File: config.mk
export PLATFORM = asap7
export DESIGN_NAME = muldiv_unit_flat
export DESIGN_NICKNAME = d
export VERILOG_FILES = /design/src/rtl/mips_isa_pkg.sv /design/src/rtl/muldiv_unit_if.sv /design/src/rtl/muldiv_core.sv /design/src/rtl/muldiv_unit.sv /design/src/flat_wrapper.sv
export SDC_FILE = /design/constraint.sdc
export NUM_CORES = 1
export LEC_CHECK = 0
export ABC_AREA = 1
export BUFFER_PORTS_ARGS = -buffer_cell BUFx2_ASAP7_75t_R
export CAP_MARGIN = 5
export CORE_ASPECT_RATIO = 0.9
export CORE_MARGIN = 1.2
export CORE_UTILIZATION = 60
export CORNER = BC
export DETAILED_ROUTE_END_ITERATION = 7
export PLACE_DENSITY = 0.92
export SLEW_MARGIN = 20
export SYNTH_ARGS = -nofsm -noshare
export SYNTH_HDL_FRONTEND = slang
export SYNTH_SLANG_ARGS = --single-unit
File: constraint.sdc
# times in ps, capacitances in fF
create_clock -name i_clk -period 460 [get_ports i_clk]
set_input_delay 23 -clock i_clk [delete_from_list [all_inputs] [get_ports i_clk]]
set_output_delay 23 -clock i_clk [all_outputs]
set_load 0.5 [all_outputs]
File: src/rtl/mips_isa_pkg.sv
// Shared MIPS opcode/function codes and muldiv_unit state encoding.
package mips_isa_pkg;

  localparam logic [5:0] OP_RTYPE = 6'h00;

  localparam logic [5:0] F_MFHI  = 6'b010000;
  localparam logic [5:0] F_MTHI  = 6'b010001;
  localparam logic [5:0] F_MFLO  = 6'b010010;
  localparam logic [5:0] F_MTLO  = 6'b010011;
  localparam logic [5:0] F_MULT  = 6'b011000;
  localparam logic [5:0] F_MULTU = 6'b011001;
  localparam logic [5:0] F_DIV   = 6'b011010;
  localparam logic [5:0] F_DIVU  = 6'b011011;

  localparam logic [1:0] S_IDLE = 2'd0;
  localparam logic [1:0] S_RUN  = 2'd1;
  localparam logic [1:0] S_FIX  = 2'd2;

endpackage

File: src/rtl/muldiv_unit_if.sv
// Core-side instruction/operand bus of the multiply/divide unit.
interface muldiv_unit_if #(
  parameter int unsigned DATA_W = 32
);
  logic              i_valid;
  logic [5:0]        i_aluOp;
  logic [5:0]        i_func;
  logic [DATA_W-1:0] i_op1;
  logic [DATA_W-1:0] i_op2;
  logic              i_flush;
  logic              o_muldiv_op;
  logic              o_stall;
  logic              o_busy;
  logic [DATA_W-1:0] o_result;
  logic [DATA_W-1:0] o_hi;
  logic [DATA_W-1:0] o_lo;

  modport master (
    output i_valid, i_aluOp, i_func, i_op1, i_op2, i_flush,
    input  o_muldiv_op, o_stall, o_busy, o_result, o_hi, o_lo
  );

  modport slave (
    input  i_valid, i_aluOp, i_func, i_op1, i_op2, i_flush,
    output o_muldiv_op, o_stall, o_busy, o_result, o_hi, o_lo
  );
endinterface

File: src/rtl/muldiv_core.sv
// Iterative radix-2 datapath: shift-add multiply, restoring divide, sign fix.
module muldiv_core #(
  parameter int unsigned DATA_W = 32
) (
  input  logic              clk,
  input  logic              rst_n,
  input  logic              load,
  input  logic              step,
  input  logic              is_div,
  input  logic              is_signed,
  input  logic [DATA_W-1:0] op1,
  input  logic [DATA_W-1:0] op2,
  output logic              last,
  output logic [DATA_W-1:0] hi_res,
  output logic [DATA_W-1:0] lo_res
);
  localparam int unsigned CNT_W = $clog2(DATA_W) + 1;
  localparam int unsigned P_W   = 2 * DATA_W;

  logic [DATA_W-1:0] acc_q, quo_q, b_q;
  logic [CNT_W-1:0]  cnt_q;
  logic              div_q, neg_q, neg_r_q, dz_q;
  logic              neg_a, neg_b;
  logic [DATA_W-1:0] abs_a, abs_b;
  logic [DATA_W:0]   mul_sum, shifted;
  logic [DATA_W+1:0] diff;
  logic              ge;
  logic [P_W-1:0]    prod, prod_fix;

  // Operand magnitudes; unsigned ops pass through untouched
  always_comb begin
    neg_a = is_signed & op1[DATA_W-1];
    neg_b = is_signed & op2[DATA_W-1];
    abs_a = neg_a ? -op1 : op1;
    abs_b = neg_b ? -op2 : op2;
  end

  // One iteration: multiply adds into acc and shifts right; divide shifts left and trial-subtracts
  always_comb begin
    mul_sum = {1'b0, acc_q} + (quo_q[0] ? {1'b0, b_q} : '0);
    shifted = {acc_q, quo_q[DATA_W-1]};
    diff    = {1'b0, shifted} - {2'b00, b_q};
    ge      = ~diff[DATA_W+1];
  end

  // Iteration registers; a zero divisor falls out as rem=|dividend|, quo=all ones
  always_ff @(posedge clk or negedge rst_n) begin
    if (!rst_n) begin
      acc_q   <= '0;
      quo_q   <= '0;
      b_q     <= '0;
      cnt_q   <= '0;
      div_q   <= 1'b0;
      neg_q   <= 1'b0;
      neg_r_q <= 1'b0;
      dz_q    <= 1'b0;
    end else if (load) begin
      acc_q   <= '0;
      quo_q   <= abs_a;
      b_q     <= abs_b;
      cnt_q   <= '0;
      div_q   <= is_div;
      neg_q   <= neg_a ^ neg_b;
      neg_r_q <= neg_a;
      dz_q    <= is_div & (op2 == '0);
    end else if (step) begin
      cnt_q <= cnt_q + CNT_W'(1);
      if (div_q) begin
        acc_q <= ge ? diff[DATA_W-1:0] : shifted[DATA_W-1:0];
        quo_q <= {quo_q[DATA_W-2:0], ge};
      end else begin
        acc_q <= mul_sum[DATA_W:1];
        quo_q <= {mul_sum[0], quo_q[DATA_W-1:1]};
      end
    end
  end

  assign last = (cnt_q == CNT_W'(DATA_W - 1));

  // Sign correction of the final magnitude results
  always_comb begin
    prod     = {acc_q, quo_q};
    prod_fix = neg_q ? -prod : prod;
    hi_res   = prod_fix[P_W-1:DATA_W];
    lo_res   = prod_fix[DATA_W-1:0];
    if (div_q) begin
      hi_res = neg_r_q ? -acc_q : acc_q;
      lo_res = dz_q ? '1 : (neg_q ? -quo_q : quo_q);
    end
  end
endmodule

File: src/rtl/muldiv_unit.sv
// Multiply/divide unit with HI/LO registers, decode and stall handshake.
module muldiv_unit #(
  parameter int unsigned DATA_W = 32
) (
  input  logic         i_clk,
  input  logic         i_rst_n,
  muldiv_unit_if.slave bus
);
  import mips_isa_pkg::*;

  logic [1:0]        state_q, state_d;
  logic [DATA_W-1:0] hi_q, lo_q, core_hi, core_lo, result_c;
  logic              busy_q, core_last, idle_c;
  logic              dec_any, dec_start, dec_signed, dec_div;
  logic              dec_mthi, dec_mtlo, dec_mfhi, dec_mflo;
  logic              load_c, step_c, fix_wr_c;

  // Instruction decode for the eight HI/LO instructions
  always_comb begin
    dec_start  = 1'b0;
    dec_signed = 1'b0;
    dec_div    = 1'b0;
    dec_mthi   = 1'b0;
    dec_mtlo   = 1'b0;
    dec_mfhi   = 1'b0;
    dec_mflo   = 1'b0;
    if (bus.i_aluOp == OP_RTYPE) begin
      case (bus.i_func)
        F_MFHI:  dec_mfhi = 1'b1;
        F_MTHI:  dec_mthi = 1'b1;
        F_MFLO:  dec_mflo = 1'b1;
        F_MTLO:  dec_mtlo = 1'b1;
        F_MULT:  begin dec_start = 1'b1; dec_signed = 1'b1; end
        F_MULTU: dec_start = 1'b1;
        F_DIV:   begin dec_start = 1'b1; dec_signed = 1'b1; dec_div = 1'b1; end
        F_DIVU:  begin dec_start = 1'b1; dec_div = 1'b1; end
        default: ;
      endcase
    end
    dec_any = dec_start | dec_mthi | dec_mtlo | dec_mfhi | dec_mflo;
  end

  assign idle_c = (state_q == S_IDLE);

  // Next state and datapath strobes; flush wins over start and suppresses the HI/LO write
  always_comb begin
    state_d  = state_q;
    load_c   = 1'b0;
    step_c   = 1'b0;
    fix_wr_c = 1'b0;
    case (state_q)
      S_IDLE: begin
        if (bus.i_valid && dec_start && !bus.i_flush) begin
          state_d = S_RUN;
          load_c  = 1'b1;
        end
      end
      S_RUN: begin
        if (bus.i_flush) begin
          state_d = S_IDLE;
        end else begin
          step_c = 1'b1;
          if (core_last) state_d = S_FIX;
        end
      end
      S_FIX: begin
        state_d  = S_IDLE;
        fix_wr_c = !bus.i_flush;
      end
      default: state_d = S_IDLE;
    endcase
  end

  // State register with registered busy flag
  always_ff @(posedge i_clk or negedge i_rst_n) begin
    if (!i_rst_n) begin
      state_q <= S_IDLE;
      busy_q  <= 1'b0;
    end else begin
      state_q <= state_d;
      busy_q  <= (state_d != S_IDLE);
    end
  end

  // Architectural HI/LO: completion write or MTHI/MTLO while idle
  always_ff @(posedge i_clk or negedge i_rst_n) begin
    if (!i_rst_n) begin
      hi_q <= '0;
      lo_q <= '0;
    end else if (fix_wr_c) begin
      hi_q <= core_hi;
      lo_q <= core_lo;
    end else if (idle_c && bus.i_valid) begin
      if (dec_mthi) hi_q <= bus.i_op1;
      if (dec_mtlo) lo_q <= bus.i_op1;
    end
  end

  // MFHI/MFLO read port, only live while idle
  always_comb begin
    result_c = '0;
    if (idle_c && bus.i_valid) begin
      if (dec_mfhi)      result_c = hi_q;
      else if (dec_mflo) result_c = lo_q;
    end
  end

  muldiv_core #(.DATA_W(DATA_W)) u_core (
    .clk       (i_clk),
    .rst_n     (i_rst_n),
    .load      (load_c),
    .step      (step_c),
    .is_div    (dec_div),
    .is_signed (dec_signed),
    .op1       (bus.i_op1),
    .op2       (bus.i_op2),
    .last      (core_last),
    .hi_res    (core_hi),
    .lo_res    (core_lo)
  );

  assign bus.o_muldiv_op = dec_any;
  assign bus.o_stall     = busy_q & bus.i_valid & dec_any;
  assign bus.o_busy      = busy_q;
  assign bus.o_result    = result_c;
  assign bus.o_hi        = hi_q;
  assign bus.o_lo        = lo_q;
endmodule

File: src/flat_wrapper.sv
// flat-port wrapper written by rule: the top's interface ports become plain ports
module muldiv_unit_flat import mips_isa_pkg::*;
#(
  parameter int unsigned DATA_W = 32
)
  (i_clk, i_rst_n, bus_i_valid, bus_i_aluOp, bus_i_func, bus_i_op1, bus_i_op2, bus_i_flush, bus_o_muldiv_op, bus_o_stall, bus_o_busy, bus_o_result, bus_o_hi, bus_o_lo);
  muldiv_unit_if #(.DATA_W(DATA_W)) bus_i ();
  input  logic i_clk;
  input  logic i_rst_n;
  input wire logic [$bits(bus_i.i_valid)-1:0] bus_i_valid;
  input wire logic [$bits(bus_i.i_aluOp)-1:0] bus_i_aluOp;
  input wire logic [$bits(bus_i.i_func)-1:0] bus_i_func;
  input wire logic [$bits(bus_i.i_op1)-1:0] bus_i_op1;
  input wire logic [$bits(bus_i.i_op2)-1:0] bus_i_op2;
  input wire logic [$bits(bus_i.i_flush)-1:0] bus_i_flush;
  output wire logic [$bits(bus_i.o_muldiv_op)-1:0] bus_o_muldiv_op;
  output wire logic [$bits(bus_i.o_stall)-1:0] bus_o_stall;
  output wire logic [$bits(bus_i.o_busy)-1:0] bus_o_busy;
  output wire logic [$bits(bus_i.o_result)-1:0] bus_o_result;
  output wire logic [$bits(bus_i.o_hi)-1:0] bus_o_hi;
  output wire logic [$bits(bus_i.o_lo)-1:0] bus_o_lo;
  assign bus_i.i_valid = bus_i_valid;
  assign bus_i.i_aluOp = bus_i_aluOp;
  assign bus_i.i_func = bus_i_func;
  assign bus_i.i_op1 = bus_i_op1;
  assign bus_i.i_op2 = bus_i_op2;
  assign bus_i.i_flush = bus_i_flush;
  assign bus_o_muldiv_op = bus_i.o_muldiv_op;
  assign bus_o_stall = bus_i.o_stall;
  assign bus_o_busy = bus_i.o_busy;
  assign bus_o_result = bus_i.o_result;
  assign bus_o_hi = bus_i.o_hi;
  assign bus_o_lo = bus_i.o_lo;
  muldiv_unit #(.DATA_W(DATA_W)) u_core (.i_clk(i_clk), .i_rst_n(i_rst_n), .bus(bus_i));
endmodule
# After elaboration in Yosys (flattened, before gate mapping)
# Cells that the tools add are included.
# op_classes
add_sub_neg,8
n_mul,0
n_div,0
n_lt_le_gt_ge,0
n_eq_ne,11
shifts,0
mux,50
bitwise_logic,11
n_reduce_logical,17
# op_table
op,count
32-bit 2-to-1 mux,24
32-bit negator,4
64-bit 2-to-1 mux,1
64-bit negator,1
6-bit by 5-bit == test with 1-bit output (second input constant),9
33-bit by 32-bit subtractor with 34-bit output,1
32-bit by 32-bit adder with 33-bit output,1
32-bit logical NOT,1
1-bit 2-to-1 mux,19
6-bit 2-to-1 mux,2
2-bit nonzero test,5
6-bit by 1-bit adder with 6-bit output (second input constant),1
6-bit logical NOT,1
2-bit 2-to-1 mux,3
1-bit bitwise AND,5
1-bit bitwise OR,4
2-bit case mux with 2 select lines,1
2-bit AND reduction,2
2-bit OR reduction,2
4-bit OR reduction,1
1-bit logical AND,3
2-bit by 1-bit == test with 1-bit output (second input constant),1
2-bit == test (second input constant),1
2-bit logical NOT,1
3 further kinds,3
# word_totals
ff_bits,173
latchBits,0
mem_bits_rw,0
mem_bits_ro,0
input_bits,80
wordCells,109
memories,0

# Longest topological paths before layout
# Gate-level depths: netlist of the first run.
# depth
word_depth,9
depth_mapped,16

# Modules after synthesis
# A second synthesis of the first run with hierarchy kept.
# unflattened
hier_cells,2979
area_unflattened_um2,327.933
# modules_own_cells
module,instances,cells_per_inst,area_each_um2,seq_area_each_um2
muldiv_core,1,2302,249.901,40.182
muldiv_unit,1,677,78.032,25.398

# Worst setup path before layout of the first run
# No wires, ideal clock.
# synth_timing
path_kind,register to register
start,reg u_core.u_core.quo_q[0]
end,reg u_core.u_core.acc_q[15]
setup_time_ps,15.2
arrival_ps,279.2
required_ps,444.8
path_slack_ps,165.5
path_stages_with_launch,16
n_path_buf,3
path_cell_list,DFFASRHQNx1 > BUFx6f > BUFx6f > BUFx4f > NOR2x1 > INVx1 > FAx1 > NAND3x1 > AOI21x1 > NAND2x1 > NAND2x1 > AO21x1 > OR2x2 > AOI21x1 > OAI21x1 > OAI21x1
# synth_via
elab_chain_cells,5
# synth_rtl
item,line_no,rtl
start: declaration,muldiv_core.sv:20,"logic [DATA_W-1:0] acc_q, quo_q, b_q;"
start signal: assignment,muldiv_core.sv:59,quo_q <= abs_a;
start signal: assignment,muldiv_core.sv:70,"quo_q <= {quo_q[DATA_W-2:0], ge};"
start signal: assignment,muldiv_core.sv:73,"quo_q <= {mul_sum[0], quo_q[DATA_W-1:1]};"
32-bit 2-to-1 mux,muldiv_core.sv:40,"mul_sum = {1'b0, acc_q} + (quo_q[0] ? {1'b0, b_q} : '0);"
32-bit by 32-bit adder with 33-bit output,muldiv_core.sv:40,
32-bit 2-to-1 mux,muldiv_core.sv:68,if (div_q) begin
32-bit 2-to-1 mux,muldiv_core.sv:66,end else if (step) begin
32-bit 2-to-1 mux,muldiv_core.sv:57,end else if (load) begin
end signal: assignment,muldiv_core.sv:69,acc_q <= ge ? diff[DATA_W-1:0] : shifted[DATA_W-1:0];
end signal: assignment,muldiv_core.sv:72,acc_q <= mul_sum[DATA_W:1];
end: declaration,muldiv_core.sv:20,
# Every way passes these cells. The select of a mux whose other input is x is not followed.
# A chain may end at the register's enable or synchronous reset.

# Worst setup path after layout of the first run
# layout_timing
start,reg u_core.u_core.acc_q[23]
end,reg u_core.u_core.acc_q[0]
# layout_via
elab_chain_cells,5
# layout_rtl
item,line_no,rtl
33-bit by 32-bit subtractor with 34-bit output,muldiv_core.sv:42,"diff = {1'b0, shifted} - {2'b00, b_q};"
32-bit 2-to-1 mux,muldiv_core.sv:69,
32-bit 2-to-1 mux,muldiv_core.sv:68,
32-bit 2-to-1 mux,muldiv_core.sv:66,
32-bit 2-to-1 mux,muldiv_core.sv:57,
# Every way passes these cells. The select of a mux whose other input is x is not followed.

==> metrics.cfg, run 1 <==
[floorplanning]
start_util=0.6065
die_h_microns=24.18
fp-row-count=80
ios=179
fp.dieW_microns=26.60
die_area_sq_um=643.1
coreArea_sq_um=521.4

[power_and_ir_drop]
power_density_mw_per_mm2=3835
total_power_mw=1.337
leakagePower_nw=232.2
peakVddDrop_mv=2.577

[route]
wl_m3_mm=4.341
m4_length_mm=1.829
drt-m2-wl_mm=2.430
wl_mm=8.958
top_layer=M6
ant_nets=0
via_per_inst=8.205
drt_iter0_drc=560
drc=0
avgRoutedWirePerCell_microns=2.701
drt_pass1_iterations=5
num_vias=27210

[timing]
fin_crit_ps=365.9
max_slew.worst_pin.slew_ps=219.4
fmax_mhz=2733
slew_headroom=0.3145
rsz0062_at_grt=false
hold_viol_final=0
finalSetupViolCount=0
fin_skew_ps=7.609
layout_setup_ws_ps=94.06
drv_slew=0
finalCritPeriodShare=0.7955
tns_ps=0
whs_ps=0.9291

[logic_synthesis]
synth_cells=2787
netlist_area_sq_um=316.2
synth_flop_cell=DFFASRHQNx1
synth-async-reset-ratio=1.000
ys_ff_latch=173
synth_cell_types=47
yosys_warnings=1
synth.avg_cell_area_sq_um=0.1135
synth_seq_area_share=0.2074

[job]
drv_cap=0

[cts]
cts-htree-levels=4
cts_resized=0
cts_root_buf=BUFx8
cts_sinks=173
numCtsBuffers=17
insertion_delay_ps=68
clock_path_buffers=2
ctsHoldBuffers=106
postCtsSetupBuffers=0
cts_tree=built
clk_transition_reported_paths_ps=15

[grt]
gr-total-overflow=0
track_usage=0.1650
first_global_vias=24640
grt_max_degree=75
grt_pass1_wl_mm=13.42

[hold_path]
worstHoldPathType=in2reg
min_from=bus_i_op2[9]

[finish]
seq_area_sq_um=65.58
syn2layout_area_growth_pct=10.23
drive_gt1_frac=0.2532
fin_area_sq_um=348.6
diodes=0
nNetsFinal=3225
layout_commonest_cell=INVx1
multiInputGateArea_sq_um=221.7
final_cell_mix=INVx1 (368), NAND2x1 (357), NOR2x1 (316)
fill_cells=2185

[placed_design]
place_hpwl_mm=7.008
gp_congestion=0.6563
placed_cell_area_sq_um=332.1
pre_cts_ws_ps=104.9
io_buffer_count=178

[setup_path]
cpMaxStageDelayCell=DFFASRHQNx1
required_ps=508
start_kind=flop
critical_path_peak_fanout=41
reg2reg_from=u_core.u_core.acc_q[23]
crit_start=u_core.u_core.acc_q[23]
cp_common_cell=NAND2x1
crit_arrival_ps=414
setup.worst_path.class=reg2reg
slowest_delay_ps=77
worstPathCellList=INVx4 -> NAND2x2 -> NAND2x2 -> NOR2x2 -> NAND2x1 -> NOR2x1 -> AND2x2 -> INVx1 -> OAI21x1 -> BUFx3 -> NAND2x1 -> XOR2x2 -> OAI21x1 -> NAND2x1
cp-end-kind=flop

[outcome]
status=finished clean

critical path: cells and delay by family (launching register included):
| family | cells | cell delay (ps) |
|---|---|---|
| compound gates | 2 | 19 |
| xor+xnor | 1 | 28 |
| buf+inv | 3 | 72 |
| simple gates | 8 | 128 |
| flops | 1 | 77 |
cell families after synthesis:
kind of cell | Yosys count | synth area share
other | 1 | 0.0001383
DFF | 173 | 0.2074
xor gates and xnor gates | 162 | 0.08230
buffers and inverters | 529 | 0.09156
adders and majority gates | 3 | 0.001706
AOI/OAI and AO/OA | 867 | 0.3052
and+or+nand+nor | 1052 | 0.3118
worst paths after layout:
| kind | slack, ps | endpoint | depth (start not counted) |
|---|---|---|---|
| worst min register to register | 44 | u_core.u_core.quo_q[6] | 1 |
| min in group asynchronous | 11 | u_core.bus.o_lo[10] | 3 |
| worst max-delay path | 94 | u_core.u_core.acc_q[0] | 14 |
| worst min-delay path | 0.9 | u_core.u_core.b_q[9] | 4 |
| max in group asynchronous | 342 | u_core.u_core.b_q[14] | 4 |
| worst max register to register | 94 | u_core.u_core.acc_q[0] | 14 |
power breakdown:
part | total (mW) | leakage, nW | switching [mW] | internal, mW
Sequential | 0.409 | 19.5 | 0.0133 | 0.395
Clock | 0.674 | 6.81 | 0.308 | 0.366
Combinational | 0.254 | 206 | 0.154 | 0.101
final cells by class:
class / count / share of cell area
sequential: 173 / 0.1881
tie: 173 / 0.02171
inverter: 384 / 0.04898
clock buffer: 17 / 0.01522
multi-input combinational: 2084 / 0.6361
clock inverter: 15 / 0.009745
tap: 160 / 0.01338
timing repair buffer: 310 / 0.06675
per-layer routing:
metal	track usage	vias up
M7	0	-
M6	0.001242	0
M5	0.03736	20
M4	0.08337	397
M3	0.3371	2997
M2	0.3485	14180
M1	-	9613
sequential cells by signal (all words and copies together) (netlist names), 2 cells and up:
signal,cells
u_core.bus.o_lo,32
u_core.u_core.b_q,32
u_core.bus.o_hi,32
u_core.state_q,2
u_core.u_core.acc_q,32
u_core.u_core.cnt_q,6
u_core.u_core.quo_q,32
synth_stat cells, drive strengths merged, types with 9 or more instances:
cell | number | area share
NOR2 | 330 | 0.094
AO21 | 220 | 0.061
AOI22 | 40 | 0.018
OA21 | 74 | 0.024
DFFASRHQN | 173 | 0.21
OR2 | 9 | 0.0025
NAND3 | 40 | 0.021
BUF | 145 | 0.038
AND3 | 81 | 0.022
OR4 | 10 | 0.0032
AND4 | 16 | 0.0052
XOR2 | 128 | 0.065
AO22 | 72 | 0.030
AOI21 | 194 | 0.072
XNOR2 | 34 | 0.017
OR3 | 13 | 0.0037
AND2 | 159 | 0.044
NOR3 | 14 | 0.0075
OAI21 | 243 | 0.090
INV | 384 | 0.054
NAND2 | 370 | 0.10
per-stage QoR:
step | std cells | util
floorplan | 2959 | -
global placement | 3177 | 0.6369
detailed placement | 3177 | 0.6369
CTS | 3315 | 0.6685
global route | 3316 | 0.6686
finish | 3316 | 0.6686
Power figures use the tool's default switching activity.
==> run 2: changes to the inputs <==
--- a/config.mk
+++ b/config.mk
@@ -5,15 +5,15 @@
 export SDC_FILE = /design/constraint.sdc
 export NUM_CORES = 1
 export LEC_CHECK = 0
-export ABC_AREA = 1
+export ABC_AREA = 0
 export BUFFER_PORTS_ARGS = -buffer_cell BUFx2_ASAP7_75t_R
 export CAP_MARGIN = 5
 export CORE_ASPECT_RATIO = 0.9
 export CORE_MARGIN = 1.2
-export CORE_UTILIZATION = 60
+export CORE_UTILIZATION = 56
 export CORNER = BC
 export DETAILED_ROUTE_END_ITERATION = 7
-export PLACE_DENSITY = 0.92
+export PLACE_DENSITY = 0.91
 export SLEW_MARGIN = 20
 export SYNTH_ARGS = -nofsm -noshare
 export SYNTH_HDL_FRONTEND = slang
==> constraint.sdc (replaced) <==
# times in ps, capacitances in fF
create_clock -name i_clk -period 330 [get_ports i_clk]
set_input_delay 16.5 -clock i_clk [delete_from_list [all_inputs] [get_ports i_clk]]
set_output_delay 16.5 -clock i_clk [all_outputs]
set_load 0.5 [all_outputs]
==> run 2 against run 1 <==
Compared with the run above: the run now ends with setup timing unresolved; die area shrank 5.2%; total power grew 50%; clock power grew 40%; combinational power grew 53%; global-route usage shrank 0.92 points; sequential power grew 63%; final area shrank 5.7%; sequential cell count is the same; routed wire length shrank 9.4%; critical path depth shrank 2; worst setup slack lost 96 ps; largest power group unchanged; highest routed layer unchanged.
==> metrics.cfg, run 2 <==
[placed_design]
dpl.cell_count=2774  ; -13%
io_buffer_count=178  ; unchanged
place_hpwl_mm=5.814  ; -17%
placed_cell_area_sq_um=308.5  ; -7.1%
gp_congestion=0.6600  ; +0.56%
pre_cts_ws_ps=-22.51  ; -127.4 ps

[logic_synthesis]
synth.avg_cell_area_sq_um=0.1232  ; +8.6%
synth_top_area_share=0.2358  ; +0.02844
yosysMostFrequentCell=AO21x1
ys_ff_latch=173  ; unchanged
synth_seq_area_share=0.2358  ; +0.02844
synth_area_leaders=DFFASRHQNx1 (24%), XNOR2x2 (11%), AO21x1 (6.4%)
synth_commonest_cells=AO21x1 (205), AND2x2 (196), XNOR2x2 (186)
netlist_area_sq_um=278.1  ; -12%
synth_flop_cell=DFFASRHQNx1
yosysTopAreaCell=DFFASRHQNx1
yosys_warnings=1  ; unchanged
synth_cell_types=39  ; -17%
synth_cells=2257  ; -19%
synth-async-reset-ratio=1.000  ; unchanged

[finish]
stdcell_count=2962  ; -11%
final_cell_mix=BUFx2 (320), AO21x1 (202), AND2x2 (196)
multiInputGateArea_sq_um=192.7  ; -13%
fin_area_sq_um=328.9  ; -5.7%
syn2layout_area_growth_pct=18.27
diodes=0  ; unchanged
nNetsFinal=2877  ; -11%
drive_gt1_frac=0.4993  ; +0.2461
seq_area_sq_um=65.58  ; unchanged
fill_cells=2041  ; -6.6%
utilization=0.6750  ; +0.006429
layout_commonest_cell=BUFx2

[cts]
clk_transition_reported_paths_ps=13  ; -2 ps
insertion_delay_ps=66  ; -2 ps
cts_tree=built
clock_path_buffers=2  ; unchanged
cts_sinks=173  ; unchanged
numCtsBuffers=17  ; unchanged
cts-htree-levels=4  ; unchanged
cts_root_buf=BUFx8

[floorplanning]
ios=179  ; unchanged
fp-row-count=77  ; -3.8%
die_h_microns=23.54  ; -2.6%
die_area_sq_um=609.5  ; -5.2%
coreArea_sq_um=487.2  ; -6.5%
fp.dieW_microns=25.89  ; -2.7%
start_util=0.5708  ; -0.03577

[setup_path]
cpMaxStageDelayCell=DFFASRHQNx1
cp-end-kind=flop
cp_common_cell=BUFx6f
slowest_delay_ps=46  ; -31 ps
worstPathCellList=BUFx6f -> BUFx6f -> NOR2x2 -> XNOR2x2 -> AO32x1 -> AND4x1 -> AO211x2 -> AO221x1 -> AND5x1 -> OR4x1 -> XOR2x2 -> AO222x2
start_kind=flop
crit_family=compound AO/OA/AOI/OAI gates
worst-path-buf-inv=2  ; -1
critical_path_peak_fanout=7  ; -83%
setup.worst_path.class=reg2reg
required_ps=375  ; -132 ps
crit_arrival_ps=378  ; -36 ps

[route]
ant_nets=0  ; unchanged
drc=0  ; unchanged
drt_pass1_iterations=4  ; -1
num_vias=25450  ; -6.5%
m4_length_mm=1.640  ; -10%
drt-m2-wl_mm=2.232  ; -8.1%
via_per_inst=8.591  ; +4.7%
wl_mm=8.114  ; -9.4%
wl_m3_mm=3.919  ; -9.7%
avgRoutedWirePerCell_microns=2.739  ; +1.4%
drt_iter0_drc=810  ; +45%

[timing]
hold_viol_final=0  ; unchanged
max_slew.worst_pin.slew_ps=172.3  ; -47.04 ps
finalSetupViolCount=3  ; +3
fmax_mhz=3011  ; +10%
slew_headroom=0.4615  ; +0.1470
rsz0062_at_grt=true
finalCritPeriodShare=1.007  ; +0.2111
layout_setup_ws_ps=-2.170  ; -96.23 ps
drv_slew=0  ; unchanged
fin_skew_ps=7.806  ; +0.1975 ps
fin_crit_ps=332.2  ; -33.77 ps
tns_ps=-4.472  ; -4.472 ps

[outcome]
status=finished with violations
violations=setup timing

[grt]
track_usage=0.1558  ; -0.009176
first_global_vias=22620  ; -8.2%
gr-total-overflow=0  ; unchanged
grt_max_degree=101  ; +35%
grt_pass1_wl_mm=12.17  ; -9.3%

[power_and_ir_drop]
leakagePower_nw=240.1  ; +3.4%
peakVddDrop_mv=4.546  ; +76%
power_density_mw_per_mm2=6080  ; +59%

[job]
drv_cap=0  ; unchanged

[hold_path]
worstHoldPathType=in2reg

==> run 2: cell types whose count changed after synthesis, sizes merged, moves of 38 or more <==
cell | before | now
INV | 384 | 166
AOI21 | 194 | 43
XNOR2 | 34 | 187
AO22 | 72 | 12
OA211 | 3 | 80
XOR2 | 128 | 67
OR2 | 9 | 61
NAND2 | 370 | 151
OA21 | 74 | 151
NOR2 | 330 | 77
OAI21 | 243 | 29
OR3 | 13 | 75
NAND3 | 40 | 2
==> run 2: worst paths after layout <==
path,from,end,slack (ps),depth (start not counted)
setup reg to reg,u_core.u_core.quo_q[0],u_core.u_core.acc_q[30],-2,12
min in group asynchronous,i_rst_n,u_core.u_core.quo_q[5],3,5
hold reg to reg,u_core.u_core.dz_q,u_core.u_core.dz_q,42,1
max in group asynchronous,i_rst_n,u_core.bus.o_lo[22],264,5
setup / recovery,u_core.u_core.quo_q[0],u_core.u_core.acc_q[30],-2,12
hold / removal,bus_i_op1[30],u_core.u_core.quo_q[31],2,5
==> run 2: metal layers <==
metal | track usage | vias to the layer above | part of all wire
M1 | - | 8804 | -
M6 | 0 | 0 | 0.0016
M4 | 0.06209 | 375 | 0.20
M3 | 0.3152 | 3047 | 0.48
M5 | 0.03727 | 16 | 0.038
M2 | 0.3468 | 13210 | 0.28
M7 | 0 | - | 0
==> run 2: cell type report <==
| cell class | instances | share of cell area |
|---|---|---|
| flip-flops and latches | 173 | 0.1994 |
| multi-input cells | 1735 | 0.5858 |
| inverters | 166 | 0.02217 |
| tie cells | 173 | 0.02301 |
| clock inverters | 11 | 0.005364 |
| repair buffers | 529 | 0.1321 |
| clock buffers | 21 | 0.01844 |
| well taps | 154 | 0.01365 |
==> run 2: cells by family after synthesis <==
kind of cell	Yosys count	share of synthesized area
AO/OA/AOI/OAI	697	0.2838
XOR/XNOR	254	0.1465
adder cells (fa/ha/maj)	38	0.01845
buffers and inverters	348	0.07382
flip-flops	173	0.2358
other	1	0.0001573
AND/OR/NAND/NOR	746	0.2414
==> run 2: power by group <==
group          switching, mW  internal (mW)  total, mW
sequential            0.0333          0.635      0.668
clock                  0.390          0.552      0.942
combinational          0.184          0.205      0.389
total                  0.607           1.39       2.00
==> run 2: what timing repair did <==
item | in CTS | in global routing
endpoints found under the setup margin | 7 | 19
hold endpoints to repair | 209 | 10
gates resized for setup | 5 | 12
setup buffers | 4 | 8
hold buffers | 136 | 7
cloned | 1 | 0
pin swaps | 8 | 15
==> run 2: worst register-to-register path: cells and delay by family, from the launching register on <==
family / cells / stage delay (ps)
xor+xnor: 2 / 53
buf+inv: 2 / 40
simple gates: 4 / 78
flops: 1 / 46
compound gates: 4 / 96
==> run 2: through the flow <==
step / hold WS, ps / power [mW]
2_1_floorplan: -0.4035 / 0.9063
3_3_place_gp: 19.67 / 1.015
3_5_place_dp: 19.59 / 1.020
4_1_cts: 0.1089 / 1.981
5_1_grt: 0.3262 / 2.037
6_report: 2.478 / 2.000
==> run 3: changes to the inputs <==
--- a/config.mk
+++ b/config.mk
@@ -9,7 +9,7 @@
 export BUFFER_PORTS_ARGS = -buffer_cell BUFx2_ASAP7_75t_R
 export CAP_MARGIN = 5
 export CORE_ASPECT_RATIO = 0.9
-export CORE_MARGIN = 1.2
+export CORE_MARGIN = 2
 export CORE_UTILIZATION = 56
 export CORNER = BC
 export DETAILED_ROUTE_END_ITERATION = 7
==> run 3 against run 2 <==
Compared with the run above: the run still ends with setup timing unresolved; first-iteration DRC count down 21%; worst setup slack got worse by 7.1 ps; global-route usage down 1.6 points; critical path type unchanged; largest power group unchanged.
==> metrics.cfg, run 3 (same netlist as run 2, synthesis figures left out) <==
[outcome]
status=finished with violations
violations=setup timing

[setup_path]
setup.worst_path.class=reg2reg
required_ps=376  ; about the same
crit_arrival_ps=385  ; +7 ps
cp-end-kind=flop
start_kind=flop
critical_path_peak_fanout=7  ; unchanged

[timing]
hold_viol_final=0  ; unchanged
fin_crit_ps=339.2  ; +7.065 ps
finalCritPeriodShare=1.028  ; +0.02141
fmax_mhz=2948  ; -2.1%
finalSetupViolCount=9  ; +6
rsz0062_at_grt=true
tns_ps=-33.87  ; -29.40 ps
layout_setup_ws_ps=-9.234  ; -7.065 ps
slew_headroom=0.4273  ; -0.03422
drv_slew=0  ; unchanged
max_slew.worst_pin.slew_ps=183.3  ; +10.95 ps
whs_ps=2.282  ; -0.1960 ps
fin_skew_ps=9.287  ; +1.481 ps

[placed_design]
io_buffer_count=178  ; unchanged
place_hpwl_mm=6.042  ; +3.9%
gp_congestion=0.6697  ; +1.5%

[route]
via_per_inst=8.635  ; +0.51%
drt_iter0_drc=637  ; -21%
wl_m3_mm=4.143  ; +5.7%
m4_length_mm=1.620  ; -1.2%
ant_nets=0  ; unchanged
avgRoutedWirePerCell_microns=2.837  ; +3.5%
wl_mm=8.433  ; +3.9%
drt-m2-wl_mm=2.275  ; +1.9%
drt_pass1_iterations=4  ; unchanged
num_vias=25670  ; +0.89%
drc=0  ; unchanged

[finish]
utilization=0.6769  ; +0.001916
nNetsFinal=2888  ; +0.38%
final_cell_mix=BUFx2 (318), AO21x1 (203), AND2x2 (196)
layout_commonest_cell=BUFx2
diodes=0  ; unchanged
multiInputGateArea_sq_um=193.1  ; +0.23%
syn2layout_area_growth_pct=18.60
seq_area_sq_um=65.58  ; unchanged
drive_gt1_frac=0.5030  ; +0.003728
fill_cells=1953  ; -4.3%

[floorplanning]
fp.dieW_microns=27.49  ; +6.2%
die_area_sq_um=691.1  ; +13%
die_h_microns=25.14  ; +6.8%
coreArea_sq_um=487.2  ; unchanged
fp-row-count=77  ; unchanged
start_util=0.5708  ; unchanged
ios=179  ; unchanged

[cts]
clock_path_buffers=2  ; unchanged
insertion_delay_ps=66  ; about the same
cts-htree-levels=4  ; unchanged
numCtsBuffers=17  ; unchanged
cts_root_buf=BUFx8
cts_tree=built
cts_sinks=173  ; unchanged
clk_transition_reported_paths_ps=13  ; about the same

[job]
drv_cap=0  ; unchanged

[power_and_ir_drop]
peakVddDrop_mv=4.431  ; -2.5%
leakagePower_nw=241.6  ; +0.62%
total_power_mw=1.963  ; -1.8%
power_density_mw_per_mm2=5953  ; -2.1%

[grt]
gr-total-overflow=0  ; unchanged
grt_pass1_wl_mm=12.44  ; +2.2%
track_usage=0.1393  ; -0.01649
first_global_vias=22650  ; +0.11%
grt_max_degree=79  ; -22%

[hold_path]
worstHoldPathType=in2reg

-- run 3: changes by cell type in the layout (fill, tap and decap cells not counted), sizes merged --
cell / before / now
CKINVDC: 3 / 2
BUF: 550 / 559
INV: 174 / 177
-- run 3: timing repair --
| item | 4_1_cts | 5_1_grt |
|---|---|---|
| setup buffers | 14 | 15 |
| hold buffers | 133 | 7 |
| endpoints found under the hold margin | 169 | 16 |
| gates resized for setup | 19 | 8 |
| pin swaps | 22 | 27 |
| cloned | 1 | 1 |
| setup endpoints to repair | 12 | 28 |
-- run 3: power by group --
part	leakage [nW]	internal, mW	switching [mW]
combinational	214	0.205	0.186
clock	6.56	0.511	0.393
sequential	20.6	0.635	0.0334
total	242	1.35	0.613
-- run 3: layout make-up --
cell class | count | area share
clock buffers | 19 | 0.01684
clock inverters | 13 | 0.005128
inverters | 166 | 0.02219
multi-input cells | 1735 | 0.5855
flip-flops and latches | 173 | 0.1988
well taps | 154 | 0.01362
tie cells | 173 | 0.02294
repair buffers | 540 | 0.1349
-- run 3: worst paths after layout --
| kind | end | slack [ps] | cells after the start | startpoint |
|---|---|---|---|---|
| max | u_core.u_core.acc_q[30] | -9 | 12 | u_core.u_core.quo_q[0] |
| min | u_core.u_core.b_q[19] | 2 | 4 | bus_i_op2[19] |
| max reg2reg | u_core.u_core.acc_q[30] | -9 | 12 | u_core.u_core.quo_q[0] |
| min reg2reg | u_core.u_core.dz_q | 41 | 1 | u_core.u_core.dz_q |
| max in group asynchronous | u_core.u_core.quo_q[5] | 243 | 5 | i_rst_n |
| min in group asynchronous | u_core.u_core.b_q[24] | 8 | 5 | i_rst_n |
-- run 3: worst max-delay path: stages (launching register included) --
cell and delay, ps:
DFFASRHQNx1 52, BUFx6f 23, BUFx12f 18, NOR2x2 8, XNOR2x2 27, AO32x1 31, AND4x1 17, AO211x2 20
AO221x1 29, AND5x1 19, OR4x1 28, XOR2x2 25, AO222x2 17
-- run 3: metal layers --
layer | global-route usage | part of all wire | vias to the layer above
M7 | 0 | 0 | -
M1 | - | - | 8825
M3 | 0.2869 | 0.49 | 3028
M5 | 0.04095 | 0.045 | 12
M2 | 0.2922 | 0.27 | 13390
M6 | 0.0007818 | 0.0012 | 0
M4 | 0.05887 | 0.19 | 421
-- run 3: stage by stage --
step	instance area, sq um	setup WS (ps)	instances
6_report	329.8	-9.234	2973
2_1_floorplan	286.3	-40.59	2429
3_3_place_gp	307.9	-23.67	2770
5_1_grt	329.8	-10.32	2973
4_1_cts	327.4	-3.635	2950
3_5_place_dp	307.9	-25.85	2770
